Note: the PDK is modified. The flow below ran on IHP SG13G2 with a modified .lib file, in which the cells' delays, pin capacitances and power were randomly rescaled. The results are therefore not those of the original IHP SG13G2. The other PDK files (.lef, .gds, wire RC) are unchanged.

<file path="src/rtl/instr_buffer_if.sv">
// rtl/instr_buffer_if.sv - decode, fetch-credit and issue signals of the per-warp instruction buffer
interface instr_buffer_if #(
  parameter int NUM_WARPS = 8,
  parameter int PAYLOAD_W = 64
);
  logic [NUM_WARPS-1:0] Valid_ID0_IB;
  logic [PAYLOAD_W-1:0] Payload_ID0_IB;
  logic [NUM_WARPS-1:0] Valid_ID1_IB;
  logic [PAYLOAD_W-1:0] Payload_ID1_IB;
  logic [NUM_WARPS-1:0] Grant_RR_IB;
  logic [NUM_WARPS-1:0] Flush_SIMT_IB;
  logic [NUM_WARPS-1:0] Issue_Grant_IB;
  logic [NUM_WARPS-1:0] Req_IB_PC;
  logic [NUM_WARPS-1:0] Ready_IB_Issue;
  logic [PAYLOAD_W-1:0] Issue_Payload_IB;
  logic                 Issue_Valid_IB;
  logic                 Overflow_IB;

  modport master (
    output Valid_ID0_IB, Payload_ID0_IB, Valid_ID1_IB, Payload_ID1_IB,
    output Grant_RR_IB, Flush_SIMT_IB, Issue_Grant_IB,
    input  Req_IB_PC, Ready_IB_Issue, Issue_Payload_IB, Issue_Valid_IB, Overflow_IB
  );

  modport slave (
    input  Valid_ID0_IB, Payload_ID0_IB, Valid_ID1_IB, Payload_ID1_IB,
    input  Grant_RR_IB, Flush_SIMT_IB, Issue_Grant_IB,
    output Req_IB_PC, Ready_IB_Issue, Issue_Payload_IB, Issue_Valid_IB, Overflow_IB
  );
endinterface

</file>
<file path="src/rtl/instr_buffer.sv">
// rtl/instr_buffer.sv - per-warp instruction FIFOs with dual-lane write, single pop and fetch credits
module instr_buffer #(
  parameter int NUM_WARPS = 8,
  parameter int DEPTH     = 4,
  parameter int PAYLOAD_W = 64
) (
  input logic            clk,
  input logic            rst,
  instr_buffer_if.slave  bus
);
  localparam int AW = $clog2(DEPTH);
  localparam int CW = $clog2(DEPTH) + 1;

  typedef logic [AW-1:0] ptr_t;
  typedef logic [CW-1:0] cnt_t;
  typedef logic [CW:0]   wide_t;

  localparam wide_t DEPTH_W = wide_t'(DEPTH);

  logic [PAYLOAD_W-1:0] mem [NUM_WARPS][DEPTH];

  ptr_t rd_ptr   [NUM_WARPS];
  ptr_t wr_ptr   [NUM_WARPS];
  cnt_t count    [NUM_WARPS];
  cnt_t inflight [NUM_WARPS];

  ptr_t rd_ptr_n   [NUM_WARPS];
  ptr_t wr_ptr_n   [NUM_WARPS];
  cnt_t count_n    [NUM_WARPS];
  cnt_t inflight_n [NUM_WARPS];
  ptr_t waddr0     [NUM_WARPS];
  ptr_t waddr1     [NUM_WARPS];

  logic [NUM_WARPS-1:0] wen0;
  logic [NUM_WARPS-1:0] wen1;
  logic [NUM_WARPS-1:0] drop;
  logic [NUM_WARPS-1:0] ready;
  logic [NUM_WARPS-1:0] req;
  logic [NUM_WARPS-1:0] v0_eff;
  logic [NUM_WARPS-1:0] v1_eff;
  logic                 lane0_ok;
  logic                 lane1_ok;
  logic                 overflow;

  // A lane whose valid is not one-hot writes nothing and is reported as an error
  assign lane0_ok = $onehot0(bus.Valid_ID0_IB);
  assign lane1_ok = $onehot0(bus.Valid_ID1_IB);
  assign v0_eff   = lane0_ok ? bus.Valid_ID0_IB : '0;
  assign v1_eff   = lane1_ok ? bus.Valid_ID1_IB : '0;

  always_comb begin
    for (int w = 0; w < NUM_WARPS; w++) begin
      ready[w] = (count[w] != '0);
      req[w]   = (wide_t'(count[w]) + wide_t'(inflight[w])) < DEPTH_W;
    end
  end

  always_comb begin
    wen0 = '0;
    wen1 = '0;
    drop = '0;
    for (int w = 0; w < NUM_WARPS; w++) begin
      logic  pop;
      logic  acc0;
      logic  acc1;
      wide_t free;
      wide_t base;
      wide_t arr;
      wide_t nxt;

      pop  = bus.Issue_Grant_IB[w] & ready[w];
      // Pop is applied before the writes, so a full popping warp still accepts one write
      free = DEPTH_W - wide_t'(count[w]) + wide_t'(pop);
      acc0 = v0_eff[w] & (free != '0);
      acc1 = v1_eff[w] & ((free - wide_t'(acc0)) != '0);

      base = wide_t'(inflight[w]) + wide_t'(bus.Grant_RR_IB[w]);
      arr  = wide_t'(v0_eff[w]) + wide_t'(v1_eff[w]);
      nxt  = (base > arr) ? base - arr : '0;
      if (nxt > DEPTH_W) begin
        nxt = DEPTH_W;
      end

      rd_ptr_n[w]   = rd_ptr[w] + ptr_t'(pop);
      wr_ptr_n[w]   = wr_ptr[w] + ptr_t'(acc0) + ptr_t'(acc1);
      count_n[w]    = cnt_t'(wide_t'(count[w]) - wide_t'(pop) + wide_t'(acc0) + wide_t'(acc1));
      inflight_n[w] = cnt_t'(nxt);
      waddr0[w]     = wr_ptr[w];
      waddr1[w]     = wr_ptr[w] + ptr_t'(acc0);
      wen0[w]       = acc0;
      wen1[w]       = acc1;
      drop[w]       = (v0_eff[w] & ~acc0) | (v1_eff[w] & ~acc1);

      // Flush wins over every same-cycle write, pop and grant on this warp
      if (bus.Flush_SIMT_IB[w]) begin
        rd_ptr_n[w]   = '0;
        wr_ptr_n[w]   = '0;
        count_n[w]    = '0;
        inflight_n[w] = '0;
        wen0[w]       = 1'b0;
        wen1[w]       = 1'b0;
        drop[w]       = 1'b0;
      end
    end
  end

  always_ff @(posedge clk or posedge rst) begin
    if (rst) begin
      for (int w = 0; w < NUM_WARPS; w++) begin
        rd_ptr[w]   <= '0;
        wr_ptr[w]   <= '0;
        count[w]    <= '0;
        inflight[w] <= '0;
      end
      overflow <= 1'b0;
    end else begin
      for (int w = 0; w < NUM_WARPS; w++) begin
        rd_ptr[w]   <= rd_ptr_n[w];
        wr_ptr[w]   <= wr_ptr_n[w];
        count[w]    <= count_n[w];
        inflight[w] <= inflight_n[w];
      end
      overflow <= overflow | ~lane0_ok | ~lane1_ok | (|drop);
    end
  end

  // Storage holds no reset; only pointers and counts define what is valid
  always_ff @(posedge clk) begin
    for (int w = 0; w < NUM_WARPS; w++) begin
      if (wen0[w]) begin
        mem[w][waddr0[w]] <= bus.Payload_ID0_IB;
      end
      if (wen1[w]) begin
        mem[w][waddr1[w]] <= bus.Payload_ID1_IB;
      end
    end
  end

  always_comb begin
    bus.Issue_Payload_IB = '0;
    for (int w = 0; w < NUM_WARPS; w++) begin
      if (bus.Issue_Grant_IB[w]) begin
        bus.Issue_Payload_IB = bus.Issue_Payload_IB | mem[w][rd_ptr[w]];
      end
    end
  end

  assign bus.Issue_Valid_IB = |(bus.Issue_Grant_IB & ready);
  assign bus.Ready_IB_Issue = ready;
  assign bus.Req_IB_PC      = req;
  assign bus.Overflow_IB    = overflow;
endmodule

</file>
<file path="src/flat_wrapper.sv">
// flat-port wrapper written by rule: the top's interface ports become plain ports
module instr_buffer_flat 
#(
  parameter int NUM_WARPS = 8,
  parameter int DEPTH     = 4,
  parameter int PAYLOAD_W = 64
)
  (clk, rst, bus_Valid_ID0_IB, bus_Payload_ID0_IB, bus_Valid_ID1_IB, bus_Payload_ID1_IB, bus_Grant_RR_IB, bus_Flush_SIMT_IB, bus_Issue_Grant_IB, bus_Req_IB_PC, bus_Ready_IB_Issue, bus_Issue_Payload_IB, bus_Issue_Valid_IB, bus_Overflow_IB);
  instr_buffer_if #(.NUM_WARPS(NUM_WARPS), .PAYLOAD_W(PAYLOAD_W)) bus_i ();
  input logic clk;
  input logic rst;
  input wire logic [$bits(bus_i.Valid_ID0_IB)-1:0] bus_Valid_ID0_IB;
  input wire logic [$bits(bus_i.Payload_ID0_IB)-1:0] bus_Payload_ID0_IB;
  input wire logic [$bits(bus_i.Valid_ID1_IB)-1:0] bus_Valid_ID1_IB;
  input wire logic [$bits(bus_i.Payload_ID1_IB)-1:0] bus_Payload_ID1_IB;
  input wire logic [$bits(bus_i.Grant_RR_IB)-1:0] bus_Grant_RR_IB;
  input wire logic [$bits(bus_i.Flush_SIMT_IB)-1:0] bus_Flush_SIMT_IB;
  input wire logic [$bits(bus_i.Issue_Grant_IB)-1:0] bus_Issue_Grant_IB;
  output wire logic [$bits(bus_i.Req_IB_PC)-1:0] bus_Req_IB_PC;
  output wire logic [$bits(bus_i.Ready_IB_Issue)-1:0] bus_Ready_IB_Issue;
  output wire logic [$bits(bus_i.Issue_Payload_IB)-1:0] bus_Issue_Payload_IB;
  output wire logic [$bits(bus_i.Issue_Valid_IB)-1:0] bus_Issue_Valid_IB;
  output wire logic [$bits(bus_i.Overflow_IB)-1:0] bus_Overflow_IB;
  assign bus_i.Valid_ID0_IB = bus_Valid_ID0_IB;
  assign bus_i.Payload_ID0_IB = bus_Payload_ID0_IB;
  assign bus_i.Valid_ID1_IB = bus_Valid_ID1_IB;
  assign bus_i.Payload_ID1_IB = bus_Payload_ID1_IB;
  assign bus_i.Grant_RR_IB = bus_Grant_RR_IB;
  assign bus_i.Flush_SIMT_IB = bus_Flush_SIMT_IB;
  assign bus_i.Issue_Grant_IB = bus_Issue_Grant_IB;
  assign bus_Req_IB_PC = bus_i.Req_IB_PC;
  assign bus_Ready_IB_Issue = bus_i.Ready_IB_Issue;
  assign bus_Issue_Payload_IB = bus_i.Issue_Payload_IB;
  assign bus_Issue_Valid_IB = bus_i.Issue_Valid_IB;
  assign bus_Overflow_IB = bus_i.Overflow_IB;
  instr_buffer #(.NUM_WARPS(NUM_WARPS), .DEPTH(DEPTH), .PAYLOAD_W(PAYLOAD_W)) u_core (.clk(clk), .rst(rst), .bus(bus_i));
endmodule
</file>
<file path="config.mk">
export PLATFORM = ihp-sg13g2
export DESIGN_NAME = instr_buffer_flat
export DESIGN_NICKNAME = d
export VERILOG_FILES = /design/src/rtl/instr_buffer_if.sv /design/src/rtl/instr_buffer.sv /design/src/flat_wrapper.sv
export SDC_FILE = /design/constraint.sdc
export NUM_CORES = 2
export LEC_CHECK = 0
export ABC_CLOCK_PERIOD_IN_PS = 2900
export BUFFER_PORTS_ARGS = -buffer_cell sg13g2_buf_4
export CAP_MARGIN = 20
export CORE_MARGIN = 20
export CORE_UTILIZATION = 55
export CTS_CLUSTER_DIAMETER = 80
export CTS_CLUSTER_SIZE = 4
export DETAILED_ROUTE_END_ITERATION = 12
export GPL_TIMING_DRIVEN = 0
export LIB_FILES = /design/modified/sg13g2_stdcell_typ_1p20V_25C.lib
export PLACE_DENSITY_LB_ADDON = 0.12
export SYNTH_ARGS = -nofsm -noshare
export SYNTH_HDL_FRONTEND = slang
export SYNTH_SLANG_ARGS = --single-unit
</file>
<file path="constraint.sdc">
create_clock -name clk -period 2.9 [get_ports clk]
set_input_delay 0.29 -clock clk [delete_from_list [all_inputs] [get_ports clk]]
set_output_delay 0.29 -clock clk [all_outputs]
set_load 0.02 [all_outputs]
</file>
<file path="ihp-sg13g2_excerpts/config.mk">
# Excerpt of ihp-sg13g2/config.mk
# A value set with ?= is a default, which the design's own settings replace.
export DONT_USE_CELLS += \
sg13g2_lgcp_1 \
sg13g2_sighold \
sg13g2_slgcp_1 \
sg13g2_dfrbp_2
export MIN_ROUTING_LAYER    ?= Metal2
export MAX_ROUTING_LAYER    ?= Metal5
</file>
<file path="ihp-sg13g2_excerpts/tech.lef">
# Excerpt of ihp-sg13g2/lef/sg13g2_tech.lef
LAYER Metal1
  TYPE ROUTING ;
  DIRECTION HORIZONTAL ;
  PITCH 0.42 ;
  WIDTH 0.16 ;
END Metal1
LAYER Metal2
  TYPE ROUTING ;
  DIRECTION VERTICAL ;
  PITCH 0.48 ;
  WIDTH 0.20 ;
END Metal2
LAYER Metal3
  TYPE ROUTING ;
  DIRECTION HORIZONTAL ;
  PITCH 0.42 ;
  WIDTH 0.20 ;
END Metal3
LAYER Metal4
  TYPE ROUTING ;
  DIRECTION VERTICAL ;
  PITCH 0.48 ;
  WIDTH 0.20 ;
END Metal4
LAYER Metal5
  TYPE ROUTING ;
  DIRECTION HORIZONTAL ;
  PITCH 0.42 ;
  WIDTH 0.20 ;
END Metal5
# Excerpt of ihp-sg13g2/lef/sg13g2_stdcell.lef
SITE CoreSite
  CLASS CORE ;
  SIZE 0.48 BY 3.78 ;
END CoreSite
</file>
<file path="ihp-sg13g2_excerpts/setRC.tcl">
# Excerpt of ihp-sg13g2/setRC.tcl
# kohm/um and pF/um, for estimates until the routed wires are extracted.
set_layer_rc -layer Metal2 -resistance 2.53519E-03 -capacitance 1.69121E-04
set_layer_rc -layer Metal3 -resistance 1.54329E-03 -capacitance 1.82832E-04
set_layer_rc -layer Metal4 -resistance 6.31424E-04 -capacitance 1.66454E-04
set_layer_rc -layer Metal5 -resistance 6.84051E-04 -capacitance 8.57431E-05
set_wire_rc -signal -resistance 2.07259E-03 -capacitance 1.73072E-04
set_wire_rc -clock -resistance 2.48603E-03 -capacitance 1.44812E-04
</file>
<file path="ihp-sg13g2_excerpts/modified/cells.lib">
/* Modified .lib (not the original IHP SG13G2 values) */
/* Excerpt of the modified library that the flow read. Cells: for some kinds of gate, the type with
   the most total area after synthesis. Some cells of the worst setup path after synthesis are
   included. Delay tables are given for some arcs of that path, cut to the rows and columns near its
   slews and loads. Where several tables fit an arc's edges, the slowest sets its delay; tables that
   set no delay on this path are left out. Further tables are examples, with their first few index
   points only. Other cells, attributes and tables are omitted. */
/* /design/modified/sg13g2_stdcell_typ_1p20V_25C.lib (modified) */
library (sg13g2_stdcell_typ_1p20V_25C) {
  delay_model : table_lookup;
  capacitive_load_unit (1,pf);
  leakage_power_unit : "1pW";
  time_unit : "1ns";
  voltage_unit : "1V";
  nom_voltage : 1.2;
  power_lut_template (POWER_7x7ds1) {
    variable_1 : input_transition_time;
    variable_2 : total_output_net_capacitance;
  }
  lu_table_template (TIMING_DELAY_7x7ds1) {
    variable_1 : input_net_transition;
    variable_2 : total_output_net_capacitance;
  }
  power_lut_template (passive_POWER_7x1ds1) {
    variable_1 : input_transition_time;
  }
  cell (sg13g2_a22oi_1) {
    area : 10.8486;
    cell_leakage_power : 188.856;
    pin (Y) {
      direction : "output";
      function : "!((A1*A2)+(B1*B2))";
      max_capacitance : 0.3;
      timing () {
        related_pin : "B1";
        timing_sense : negative_unate;
        timing_type : combinational;
        when : "(A1 * !A2)";
        cell_rise (TIMING_DELAY_7x7ds1) {
          index_1 ("0.0186, 0.0966");
          index_2 ("0.001, 0.0234, 0.039");
          values ( \
            "0.070125, 0.232821, 0.343768", \
            "0.10774, 0.277029, 0.38832" \
          );
        }
      }
      internal_power () {
        related_pin : "B2";
        rise_power (POWER_7x7ds1) {
          index_1 ("0.0186, 0.0966, 0.174");
          index_2 ("0.001, 0.0234, 0.039");
          values ( \
            "0.00340853, 0.00373039, 0.00371486", \
            "0.00305973, 0.00343255, 0.00351213", \
            "0.00312876, 0.00340698, 0.00339574" \
          );
        }
      }
    }
    pin (A1) {
      direction : "input";
      capacitance : 0.00307257;
    }
    pin (A2) {
      direction : "input";
      capacitance : 0.00306473;
    }
    pin (B1) {
      direction : "input";
      capacitance : 0.00300749;
    }
    pin (B2) {
      direction : "input";
      capacitance : 0.00298524;
    }
  }
  cell (sg13g2_and2_1) {
    area : 9.072;
    cell_leakage_power : 203.663;
    pin (X) {
      direction : "output";
      function : "(A*B)";
      max_capacitance : 0.3;
    }
    pin (A) {
      direction : "input";
      capacitance : 0.00180522;
    }
    pin (B) {
      direction : "input";
      capacitance : 0.00180065;
    }
  }
  cell (sg13g2_and3_1) {
    area : 12.7008;
    pin (X) {
      direction : "output";
      function : "(A*B*C)";
      max_capacitance : 0.3;
      timing () {
        related_pin : "C";
        timing_sense : positive_unate;
        timing_type : combinational;
        cell_rise (TIMING_DELAY_7x7ds1) {
          index_1 ("0.0186, 0.0966, 0.174");
          index_2 ("0.001, 0.0234");
          values ( \
            "0.180191, 0.312067", \
            "0.231, 0.364019", \
            "0.267363, 0.402934" \
          );
        }
      }
    }
    pin (A) {
      direction : "input";
      capacitance : 0.00180036;
    }
    pin (B) {
      direction : "input";
      capacitance : 0.00178523;
    }
    pin (C) {
      direction : "input";
      capacitance : 0.00179096;
    }
  }
  cell (sg13g2_buf_1) {
    area : 7.2576;
    cell_leakage_power : 154.444;
    pin (X) {
      direction : "output";
      function : "A";
      max_capacitance : 0.3;
    }
    pin (A) {
      direction : "input";
      capacitance : 0.00185598;
    }
  }
  cell (sg13g2_buf_4) {
    area : 14.5152;
    pin (X) {
      direction : "output";
      function : "A";
      max_capacitance : 1.2;
      timing () {
        related_pin : "A";
        timing_sense : positive_unate;
        timing_type : combinational;
        cell_rise (TIMING_DELAY_7x7ds1) {
          index_1 ("0.0186, 0.0966");
          index_2 ("0.001, 0.0936, 0.156");
          values ( \
            "0.0921215, 0.190414, 0.247642", \
            "0.146331, 0.24616, 0.303091" \
          );
        }
      }
    }
    pin (A) {
      direction : "input";
      capacitance : 0.00303576;
    }
  }
  cell (sg13g2_dfrbpq_1) {
    area : 48.9888;
    cell_leakage_power : 801.51;
    pin (Q) {
      direction : "output";
      function : "IQ";
      max_capacitance : 0.3;
      timing () {
        related_pin : "CLK";
        timing_sense : non_unate;
        timing_type : rising_edge;
        cell_rise (TIMING_DELAY_7x7ds1) {
          index_1 ("0.0186, 0.0966, 0.174");
          index_2 ("0.001, 0.0234, 0.039");
          values ( \
            "0.248536, 0.352274, 0.421146", \
            "0.308274, 0.412926, 0.481983", \
            "0.349088, 0.453548, 0.522587" \
          );
        }
      }
    }
    pin (CLK) {
      direction : "input";
      capacitance : 0.00221574;
      internal_power () {
        rise_power (passive_POWER_7x1ds1) {
          index_1 ("0.0186, 0.0966");
          values ( \
            "0.0114887, 0.0110869" \
          );
        }
      }
    }
    pin (D) {
      direction : "input";
      capacitance : 0.0011357;
    }
    pin (RESET_B) {
      direction : "input";
      capacitance : 0.00406933;
    }
    ff (IQ,IQN) {
      clear : "RESET_B'";
      clocked_on : "CLK";
      next_state : "D";
    }
  }
  cell (sg13g2_inv_1) {
    area : 5.4432;
    cell_leakage_power : 83.7943;
    pin (Y) {
      direction : "output";
      function : "!(A)";
      max_capacitance : 0.3;
      timing () {
        related_pin : "A";
        timing_sense : negative_unate;
        timing_type : combinational;
        cell_rise (TIMING_DELAY_7x7ds1) {
          index_1 ("0.0186, 0.0966, 0.174");
          index_2 ("0.001, 0.0234");
          values ( \
            "0.0335205, 0.138382", \
            "0.0649284, 0.207628", \
            "0.0806187, 0.262479" \
          );
        }
      }
    }
    pin (A) {
      direction : "input";
      capacitance : 0.00217926;
    }
  }
  cell (sg13g2_mux2_1) {
    area : 18.144;
    pin (X) {
      direction : "output";
      function : "(!S*A0)+(S*A1)";
      max_capacitance : 0.3;
      timing () {
        related_pin : "S";
        timing_sense : negative_unate;
        timing_type : combinational;
        when : "(A0 * !A1)";
        cell_fall (TIMING_DELAY_7x7ds1) {
          index_1 ("0.0186, 0.0966, 0.174");
          index_2 ("0.001, 0.0234");
          values ( \
            "0.205138, 0.302932", \
            "0.254548, 0.352236", \
            "0.286034, 0.383546" \
          );
        }
      }
    }
    pin (A0) {
      direction : "input";
      capacitance : 0.00294738;
    }
    pin (A1) {
      direction : "input";
      capacitance : 0.00305769;
    }
    pin (S) {
      direction : "input";
      capacitance : 0.00535333;
    }
  }
  cell (sg13g2_mux4_1) {
    area : 38.1024;
    cell_leakage_power : 581.219;
    pin (X) {
      direction : "output";
      function : "(A0*(!S0*!S1))+(A1*(S0*!S1))+(A2*(!S0*S1))+(A3*(S0*S1))";
      max_capacitance : 0.3;
      internal_power () {
        related_pin : "S1";
        rise_power (POWER_7x7ds1) {
          index_1 ("0.0186, 0.0966");
          index_2 ("0.001, 0.0234");
          values ( \
            "0.00825448, 0.00858659", \
            "0.00858016, 0.00898242" \
          );
        }
      }
    }
    pin (A0) {
      direction : "input";
      capacitance : 0.00294934;
    }
    pin (A1) {
      direction : "input";
      capacitance : 0.00292532;
    }
    pin (A2) {
      direction : "input";
      capacitance : 0.00294791;
    }
    pin (A3) {
      direction : "input";
      capacitance : 0.00301338;
    }
    pin (S0) {
      direction : "input";
      capacitance : 0.00874371;
    }
    pin (S1) {
      direction : "input";
      capacitance : 0.00531913;
    }
  }
  cell (sg13g2_nand2_1) {
    area : 7.2576;
    cell_leakage_power : 114.556;
    pin (Y) {
      direction : "output";
      function : "!(A*B)";
      max_capacitance : 0.3;
    }
    pin (A) {
      direction : "input";
      capacitance : 0.00265506;
    }
    pin (B) {
      direction : "input";
      capacitance : 0.00273987;
    }
  }
  cell (sg13g2_nand3_1) {
    area : 9.072;
    pin (Y) {
      direction : "output";
      function : "!(A*B*C)";
      max_capacitance : 0.3;
      timing () {
        related_pin : "B";
        timing_sense : negative_unate;
        timing_type : combinational;
        cell_fall (TIMING_DELAY_7x7ds1) {
          index_1 ("0.0186, 0.0966");
          index_2 ("0.001, 0.0234, 0.039");
          values ( \
            "0.0677098, 0.239577, 0.357688", \
            "0.100712, 0.283293, 0.401999" \
          );
        }
      }
    }
    pin (A) {
      direction : "input";
      capacitance : 0.00264939;
    }
    pin (B) {
      direction : "input";
      capacitance : 0.00276873;
    }
    pin (C) {
      direction : "input";
      capacitance : 0.00274084;
    }
  }
  cell (sg13g2_nor2_1) {
    area : 7.2576;
    cell_leakage_power : 78.7773;
    pin (Y) {
      direction : "output";
      function : "!(A+B)";
      max_capacitance : 0.3;
      timing () {
        related_pin : "B";
        timing_sense : negative_unate;
        timing_type : combinational;
        cell_rise (TIMING_DELAY_7x7ds1) {
          index_1 ("0.0186, 0.0966");
          index_2 ("0.001, 0.0234");
          values ( \
            "0.0428869, 0.20314", \
            "0.0705651, 0.245857" \
          );
        }
      }
    }
    pin (A) {
      direction : "input";
      capacitance : 0.00325353;
    }
    pin (B) {
      direction : "input";
      capacitance : 0.00312339;
    }
  }
  cell (sg13g2_o21ai_1) {
    area : 9.072;
    cell_leakage_power : 216.554;
    pin (Y) {
      direction : "output";
      function : "!((A1+A2)*B1)";
      max_capacitance : 0.3;
      timing () {
        related_pin : "A1";
        timing_sense : negative_unate;
        timing_type : combinational;
        cell_rise (TIMING_DELAY_7x7ds1) {
          index_1 ("0.0186, 0.0966, 0.174");
          index_2 ("0.001, 0.0234, 0.039");
          values ( \
            "0.124325, 0.415946, 0.61563", \
            "0.177348, 0.47622, 0.67643", \
            "0.211824, 0.527803, 0.728746" \
          );
        }
      }
    }
    pin (A1) {
      direction : "input";
      capacitance : 0.00242752;
    }
    pin (A2) {
      direction : "input";
      capacitance : 0.00240523;
    }
    pin (B1) {
      direction : "input";
      capacitance : 0.00231093;
    }
  }
  cell (sg13g2_or2_1) {
    area : 9.072;
    cell_leakage_power : 181.534;
    pin (X) {
      direction : "output";
      function : "(A+B)";
      max_capacitance : 0.3;
      timing () {
        related_pin : "A";
        timing_sense : positive_unate;
        timing_type : combinational;
        cell_fall (TIMING_DELAY_7x7ds1) {
          index_1 ("0.0186, 0.0966, 0.174");
          index_2 ("0.001, 0.0234");
          values ( \
            "0.18082, 0.306883", \
            "0.238072, 0.365738", \
            "0.27806, 0.409009" \
          );
        }
      }
    }
    pin (A) {
      direction : "input";
      capacitance : 0.00185156;
    }
    pin (B) {
      direction : "input";
      capacitance : 0.00172284;
    }
  }
  cell (sg13g2_tiehi) {
    area : 7.2576;
    cell_leakage_power : 80.7119;
    pin (L_HI) {
      direction : "output";
      function : "1";
    }
  }
  cell (sg13g2_xnor2_1) {
    area : 14.5152;
    cell_leakage_power : 237.616;
    pin (Y) {
      direction : "output";
      function : "!(A^B)";
      max_capacitance : 0.3;
      timing () {
        related_pin : "A";
        timing_sense : non_unate;
        timing_type : combinational;
        cell_rise (TIMING_DELAY_7x7ds1) {
          index_1 ("0.0186, 0.0966");
          index_2 ("0.001, 0.0234");
          values ( \
            "0.0592917, 0.203192", \
            "0.0893122, 0.238255" \
          );
        }
      }
    }
    pin (A) {
      direction : "input";
      capacitance : 0.00528448;
    }
    pin (B) {
      direction : "input";
      capacitance : 0.00478301;
    }
  }
}
</file>
The following results are with the modified .lib, not the original.
* Word level (Yosys, flattened, before mapping)
Memories as Yosys holds them, arrays and structs flattened.
Index checks and enable logic that the tools add are counted.
** Cells by class
- $add $sub $neg :: 118
- Order comparisons :: 66
- Mux-type cells :: 2218
- Bitwise gates (word level) :: 2149
- Reduce and logical (&&, ||, !) cells :: 42
** Operators by type and width (count)
- 256-bit 2-to-1 mux :: 16
- 64-bit 2-to-1 mux :: 40
- 1-bit 2-to-1 mux :: 2088
- 1-bit bitwise OR :: 2059
- 64-bit demux with 2-bit select :: 16
- 64-bit binary-select mux with 2-bit select :: 8
- 64-bit bitwise OR :: 7
- 3-bit greater-or-equal comparator, second input constant :: 24
- 3-bit 2-to-1 mux :: 24
- 2-bit inverter with 3-bit output :: 24
- 4-bit nonzero test :: 16
- 2-bit by 1-bit adder with 2-bit output :: 24
- 3-bit by 1-bit adder with 3-bit output :: 16
- 3-bit by 1-bit < comparator with 1-bit output, second input constant :: 16
- 1-bit AND :: 40
- 1-bit by 1-bit adder with 2-bit output :: 16
- 3-bit by 1-bit adder with 4-bit output :: 8
- 3-bit by 3-bit adder with 4-bit output :: 8
- 4-bit by 1-bit adder with 4-bit output :: 8
- 4-bit by 3-bit > comparator with 1-bit output, second input constant :: 8
- 4-bit > comparator :: 8
- 4-bit by 3-bit < comparator with 1-bit output, second input constant :: 8
- 2-bit 2-to-1 mux :: 16
- 4-bit 2-to-1 mux :: 8
- 12 further kinds :: 87
** Word-level totals
- Bits in registers :: 81
- Bits in writable memories :: 2048
- Input bits :: 170
- Output and inout port bits :: 82
- Memories :: 1
** Memory list
- u_core.mem :: depth 8, bits a word 256, rd ports 8, clocked after memory_dff 0, wr ports 8, RTL line instr_buffer.sv:20 : logic [PAYLOAD_W-1:0] mem [NUM_WARPS][DEPTH];

* Logic depth before layout (Yosys ltp)
- Depth in word-level cells :: 19
- Gate-level depth with buffers :: 18
- Depth with buffers taken out :: 8

* Least setup slack after synthesis
OpenSTA, ideal clock, no wires.
- Path type :: input -> register
- From :: in bus_Valid_ID0_IB[3]
- To :: mem u_core.mem[1][925] (netlist bit)
- Library setup time :: 202 ps
- Arrival time :: 2656 ps
- Data required time :: 2698 ps
- Setup slack :: 42 ps
- Stages :: 17
- Cells stage by stage :: buf_4 or2_1 buf_4 and2_1 buf_2 nor2_1 buf_4 nand3_1 buf_4 or3_1 a22oi_1 buf_2 and3_1 buf_2 buf_8 buf_8 mux2_1
** RTL lines
- start: declaration :: RTL line flat_wrapper.sv:12 : input wire logic [$bits(bus_i.Valid_ID0_IB)-1:0] bus_Valid_ID0_IB;
- end: declaration :: RTL line instr_buffer.sv:20

* Final worst setup path
- From :: in bus_Issue_Grant_IB[1]
- To :: out bus_Issue_Payload_IB[48]
** Between the ends
- Word-level cells in the longest chain between the ends :: 13
** Ends and longest elaborated chain
- start: declaration :: RTL line flat_wrapper.sv:18 : input wire logic [$bits(bus_i.Issue_Grant_IB)-1:0] bus_Issue_Grant_IB;
- 64-bit 2-to-1 mux (*) :: RTL line instr_buffer.sv:142 : if (bus.Issue_Grant_IB[w]) begin
- 64-bit bitwise OR :: RTL line instr_buffer.sv:143 : bus.Issue_Payload_IB = bus.Issue_Payload_IB | mem[w][rd_ptr[w]];
- 64-bit 2-to-1 mux (*) :: RTL line instr_buffer.sv:142
- 64-bit bitwise OR :: RTL line instr_buffer.sv:143
- 64-bit 2-to-1 mux (*) :: RTL line instr_buffer.sv:142
- 64-bit bitwise OR :: RTL line instr_buffer.sv:143
- 64-bit 2-to-1 mux (*) :: RTL line instr_buffer.sv:142
- 64-bit bitwise OR :: RTL line instr_buffer.sv:143
- 64-bit 2-to-1 mux (*) :: RTL line instr_buffer.sv:142
- 64-bit bitwise OR :: RTL line instr_buffer.sv:143
- 64-bit 2-to-1 mux (*) :: RTL line instr_buffer.sv:142
- 64-bit bitwise OR :: RTL line instr_buffer.sv:143
- 64-bit 2-to-1 mux (*) :: RTL line instr_buffer.sv:142
- end: declaration :: RTL line flat_wrapper.sv:21 : output wire logic [$bits(bus_i.Issue_Payload_IB)-1:0] bus_Issue_Payload_IB;
Mark *: on every way between the ends. The rest lies on a longest branch, timed or not.

* Cells and area after synthesis, for the excerpt's cell types
** Instances and area
- dfrbpq_1 :: count 2129, total area 104297.2 um^2
- mux4_1 :: count 512, total area 19508.4 um^2
- a22oi_1 :: count 1484, total area 16099.3 um^2
- nand2_1 :: count 1782, total area 12933.0 um^2
- mux2_1 :: count 582, total area 10559.8 um^2
- o21ai_1 :: count 1055, total area 9571.0 um^2
- buf_1 :: count 725, total area 5261.8 um^2
- inv_1 :: count 638, total area 3472.8 um^2
- buf_4 :: count 229, total area 3324.0 um^2
- nor2_1 :: count 209, total area 1516.8 um^2
- nand3_1 :: count 143, total area 1297.3 um^2
- xnor2_1 :: count 50, total area 725.8 um^2
- and2_1 :: count 79, total area 716.7 um^2
- or2_1 :: count 24, total area 217.7 um^2
- and3_1 :: count 12, total area 152.4 um^2
- tiehi :: count 1, total area 7.3 um^2
- types not in the excerpt (22) :: count 1656, total area 19249.0 um^2
- total :: count 11310, total area 208910.2 um^2

* Slew, load and delay along the worst setup path after synthesis
OpenSTA, ideal clock, no wires.
** Start of the path
- Path type :: input -> register
- Input arrival :: 0.2900 ns
** Arc by arc
- buf_4 :: arc A -> X, edges fall -> fall, input slew 0.0000 ns, load 0.0100 pF, arc delay 0.0776 ns, arrival at the output 0.3676 ns
- or2_1 :: arc A -> X, edges fall -> fall, input slew 0.0290 ns, load 0.0029 pF, arc delay 0.1992 ns, arrival at the output 0.5668 ns
- buf_4 :: arc A -> X, edges fall -> fall, input slew 0.0543 ns, load 0.0133 pF, arc delay 0.1146 ns, arrival at the output 0.6814 ns
- and2_1 :: arc A -> X, edges fall -> fall, input slew 0.0345 ns, load 0.0021 pF, arc delay 0.1155 ns, arrival at the output 0.7970 ns
- buf_2 :: arc A -> X, edges fall -> fall, input slew 0.0337 ns, load 0.0142 pF, arc delay 0.1116 ns, arrival at the output 0.9086 ns
- nor2_1 :: arc B -> Y, edges fall -> rise, input slew 0.0458 ns, load 0.0032 pF, arc delay 0.0685 ns, arrival at the output 0.9771 ns
- buf_4 :: arc A -> X, edges rise -> rise, input slew 0.0610 ns, load 0.0204 pF, arc delay 0.1423 ns, arrival at the output 1.1194 ns
- nand3_1 :: arc B -> Y, edges rise -> fall, input slew 0.0508 ns, load 0.0029 pF, arc delay 0.0964 ns, arrival at the output 1.2158 ns
- buf_4 :: arc A -> X, edges fall -> fall, input slew 0.0707 ns, load 0.0253 pF, arc delay 0.1358 ns, arrival at the output 1.3516 ns
- or3_1 :: arc B -> X, edges fall -> fall, input slew 0.0462 ns, load 0.0029 pF, arc delay 0.2815 ns, arrival at the output 1.6330 ns
- a22oi_1 :: arc B1 -> Y, edges fall -> rise, input slew 0.0664 ns, load 0.0022 pF, arc delay 0.1020 ns, arrival at the output 1.7351 ns
- buf_2 :: arc A -> X, edges rise -> rise, input slew 0.0807 ns, load 0.0095 pF, arc delay 0.1287 ns, arrival at the output 1.8638 ns
- and3_1 :: arc C -> X, edges rise -> rise, input slew 0.0441 ns, load 0.0022 pF, arc delay 0.2038 ns, arrival at the output 2.0676 ns
- buf_2 :: arc A -> X, edges rise -> rise, input slew 0.0553 ns, load 0.0135 pF, arc delay 0.1208 ns, arrival at the output 2.1883 ns
- buf_8 :: arc A -> X, edges rise -> rise, input slew 0.0527 ns, load 0.0502 pF, arc delay 0.1193 ns, arrival at the output 2.3076 ns
- buf_8 :: arc A -> X, edges rise -> rise, input slew 0.0513 ns, load 0.0540 pF, arc delay 0.1204 ns, arrival at the output 2.4280 ns
- mux2_1 :: arc S -> X, edges rise -> fall, input slew 0.0536 ns, load 0.0011 pF, arc delay 0.2280 ns, arrival at the output 2.6560 ns
** End of the path
- Arrival time :: 2.6560 ns
- Data required time :: 2.6979 ns
- Setup slack :: 0.0419 ns

The following results are with the modified .lib, not the original.
==> summary.md <==
| Metric | Value |
|---|---|
| Sw Pwr | 18900 µW |
| Peak VDD IR | around 17 mV |
| Clk root buf | buf_16 |
| Gate power share | 0.081 |
| # setup viols final | about 1500 |
| Class of the worst hold path | in2reg |
| Largest net degree at the start of global routing | 17 |
| Setup CP Type | in2out |
| Final Hold Vio Count | 0 |
| PwrDens | 448 mW/mm² |
| I/O pin total | ~250 |
| Critical Path Source Type | input port |
| Sequential power share | 0.356 |
| Fin crit share | 1.25 |
| Post-layout util | 0.771 |
| CP arrival | 3.34 ns |
| CP Capture Type | primary output |
| Metal4 routed WL | between 150000 and 200000 µm |
| Fmax | between 200 and 300 MHz |
| Initial antenna violation count | 10 |
| CTS H-tree lvls | 7 |
| CP max FO | 10 |
| Seq cells post-synth | ~2100 |
| Distinct cells, synth | 38 |
| Mapped cell area | 0.209 mm² |
| Worst rel slew slack | 0.585 |
| Multi-input logic area | around 0.086 mm² |
| Post-route insts no fill | 15800 |
| Vias | approximately 120k |
| Internal power | between 100000 and 150000 µW |
| Antenna Violating Nets Remaining | 0 |
| Die X | around 660 µm |
| Starting Density | 0.554 |
| Slew Viols, Final | 0 |
| Port bufs | 83 |
| Placed cell areas | ~0.23 mm² |
| Post-placement cell count | between 10000 and 15000 |
| Metal3 wire length | 356000 µm |
| Number of global-route vias before repair | between 100k and 150k |
| # Taps | 0 |
| DRT iter0 DRCs | roughly 18000 |
| Tot GR Track Use | 0.242 |
| Tmin final | around 3.6 ns |
| Worst Skew | roughly 0.024 ns |
| Share of cells above drive strength 1 | 0.178 |
| Measured slew at the worst slew-check pin | 1.04 ns |
| Worst slack, placed | -3.18 ns |
| Worst-path cell chain | buf_2 > buf_8 > buf_1 > buf_1 > buf_4 > buf_1 > buf_4 > a22oi_1 > nand4_1 > buf_4 |
| Lkg Pwr | between 10 and 15 µW |
| Fill count | 13500 |
| Congestion Overflow GR | 0 |
| Area of the core | 0.377 mm² |
| Setup WS post-layout | -0.729 ns |
| Post-synthesis sequential area ratio | 0.499 |
| Status | complete, but fails checks |
| P&R area growth vs syn | 39.2% |
| Most common cell after layout, fill and taps aside | dfrbpq_1 |
| Vias per cell | between 7 and 8 |
| Endpoint required time on the critical path | around 2.6 ns |
| Failing checks | fanout limit, setup timing |
| CTS tree | built |
| Synthesized area per cell | 18.5 µm² |
| Yosys warns | 1 |
| RSZ-0062 raised after global routing | true |
| CTS clk-pin slew, worst paths | around 0.03 ns |
| Design area | roughly 0.29 mm² |
| Clock power share | 0.563 |
| Routed len/inst | 55.4 µm |
| CTS Sinks | ~2100 |
| HPWL after DPL | ~660000 µm |
| Placer Congestion | between 0.5 and 0.6 |
| Metal2 WL | roughly 330000 µm |
| Max cap viols | 0 |
| First-pass GRT wire length | 1120000 µm |
| Die Span Y | between 600 and 700 µm |
| FF/Latch Area | 0.104 mm² |
| First drt pass iteration count | 6 |
| Top sig layer | Metal5 |
| Max stage delay on crit path | between 0.6 and 0.7 ns |
| FP Rows | around 160 |
| Routed wire length | ~880000 µm |
| Gate Count Post-Synth | 11300 |
| Worst-Skew Late Latency | 0.65 ns |
| Final #Nets | roughly 16000 |
| Die area | between 0.4 and 0.5 mm² |
| Most frequent cells in the layout | dfrbpq_1, tiehi, nand2_1 |
| Slowest-stage cell, CP | nand4_1 |
| Worst hold margin | 0.181 ns |
| Switching portion of total power | 0.145 |
| Max-fanout violation count | 8 |
| Remaining DRCs | 0 |
| CTS Buf Count | a little under 700 |
| CTS Buffer Depth | 4 |
kinds of logic (layout without fill, tap and decap cells):
logic type,count (synthesis),after routing,synth area share
AO/OA/AOI/OAI,3101,3101,0.156
AND/OR/NAND/NOR,2711,2711,0.104
buffers and inverters,2196,4622,0.0915
flip-flops,2129,2129,0.499
multiplexers,1094,1094,0.144
XOR/XNOR,78,78,0.00542
other,1,2074,0.0000347
sequential cells by signal, indices dropped and copies added, names as in the netlist:
name / cells
u_core.bus.Overflow_IB: 1
u_core.count: 24
u_core.inflight: 24
u_core.mem: 2048
u_core.rd_ptr: 16
u_core.waddr0: 16
cells in the mapped netlist:
cell type | instances | share of area
a21o_1 | 246 | 0.015
a21oi_1 | 146 | 0.0063
a21oi_2 | 3 | 0.00021
a221oi_1 | 167 | 0.012
a22oi_1 | 1484 | 0.077
and2_1 | 79 | 0.0034
and3_1 | 12 | 0.00073
and3_2 | 1 | 0.000061
and4_1 | 18 | 0.0013
buf_1 | 725 | 0.025
buf_16 | 5 | 0.0011
buf_2 | 500 | 0.022
buf_4 | 229 | 0.016
buf_8 | 96 | 0.011
dfrbpq_1 | 2129 | 0.50
inv_1 | 638 | 0.017
inv_2 | 3 | 0.00010
mux2_1 | 582 | 0.051
mux4_1 | 512 | 0.093
nand2_1 | 1782 | 0.062
nand2b_1 | 153 | 0.0066
nand3_1 | 143 | 0.0062
nand3b_1 | 11 | 0.00067
nand4_1 | 108 | 0.0056
nor2_1 | 209 | 0.0073
nor2_2 | 2 | 0.00010
nor2b_1 | 30 | 0.0013
nor3_1 | 63 | 0.0027
nor3_2 | 5 | 0.00039
nor4_1 | 35 | 0.0018
nor4_2 | 10 | 0.0010
o21ai_1 | 1055 | 0.046
or2_1 | 24 | 0.0010
or3_1 | 13 | 0.00079
or4_1 | 13 | 0.00090
tiehi | 1 | 0.000035
xnor2_1 | 50 | 0.0035
xor2_1 | 28 | 0.0019
timing repair:
action                     4_1_cts  5_1_grt
gates resized for setup       1339     1286
hold buffers                    16        1
hold endpoints to repair        20        2
setup buffers                  155      341
setup endpoints to repair     2063     2047
pin swaps                      109      196
critical path: cells and delay by family:
kind / cells / cell delay [ns]
buffers and inverters: 8 / 2.15
AND/OR/NAND/NOR: 1 / 0.66
AO/OA/AOI/OAI: 1 / 0.21
final cells by class:
class,count,area share
Sequential cell,2129,0.359
Multi-Input combinational cell,6984,0.296
Clock buffer,785,0.122
Timing Repair Buffer,1687,0.0810
Buffer,1505,0.0775
Tie cell,2048,0.0511
Inverter,641,0.0124
Antenna cell,26,0.000487
Clock inverter,4,0.0000936
layer usage:
layer | GRT usage | vias to the layer above
Metal1 | - | 49500
Metal2 | 0.513 | 57900
Metal3 | 0.376 | 13300
Metal4 | 0.0822 | 1480
Metal5 | 0.0137 | -
worst paths after layout:
check                                        from                       end  slack [ns]  cells after the start
min reg2reg                    u_core.mem[0][612]        u_core.mem[0][612]        0.44                      2
min                        bus_Payload_ID0_IB[14]        u_core.mem[0][270]        0.18                      3
max in group asynchronous                     rst          u_core.waddr0[4]        1.61                      5
max                         bus_Issue_Grant_IB[1]  bus_Issue_Payload_IB[48]       -0.73                     10
min in group asynchronous                     rst          u_core.waddr0[7]        0.45                      3
max reg2reg                       u_core.count[7]        u_core.mem[1][258]       -0.40                     15
power groups by stage:
stage | Sequential, µW | Clock [µW] | Combinational, µW
after global placement | 46400 | 0 | 9060
final | 46300 | 73300 | 10600
after global routing | 46400 | 74000 | 10900
after CTS | 46200 | 72500 | 9830
after detailed placement | 46500 | 0 | 9530
after floorplan | 46100 | 0 | 6120
metrics by stage:
stage | setup TNS, ns | total power [µW]
floorplan | 0 | 52200
global placement | -1475.26 | 55400
detailed placement | -3583.16 | 56000
CTS | -570.42 | 128000
global route | -389.94 | 131000
finish | -263.91 | 130000
Power figures use the tool's default switching activity.
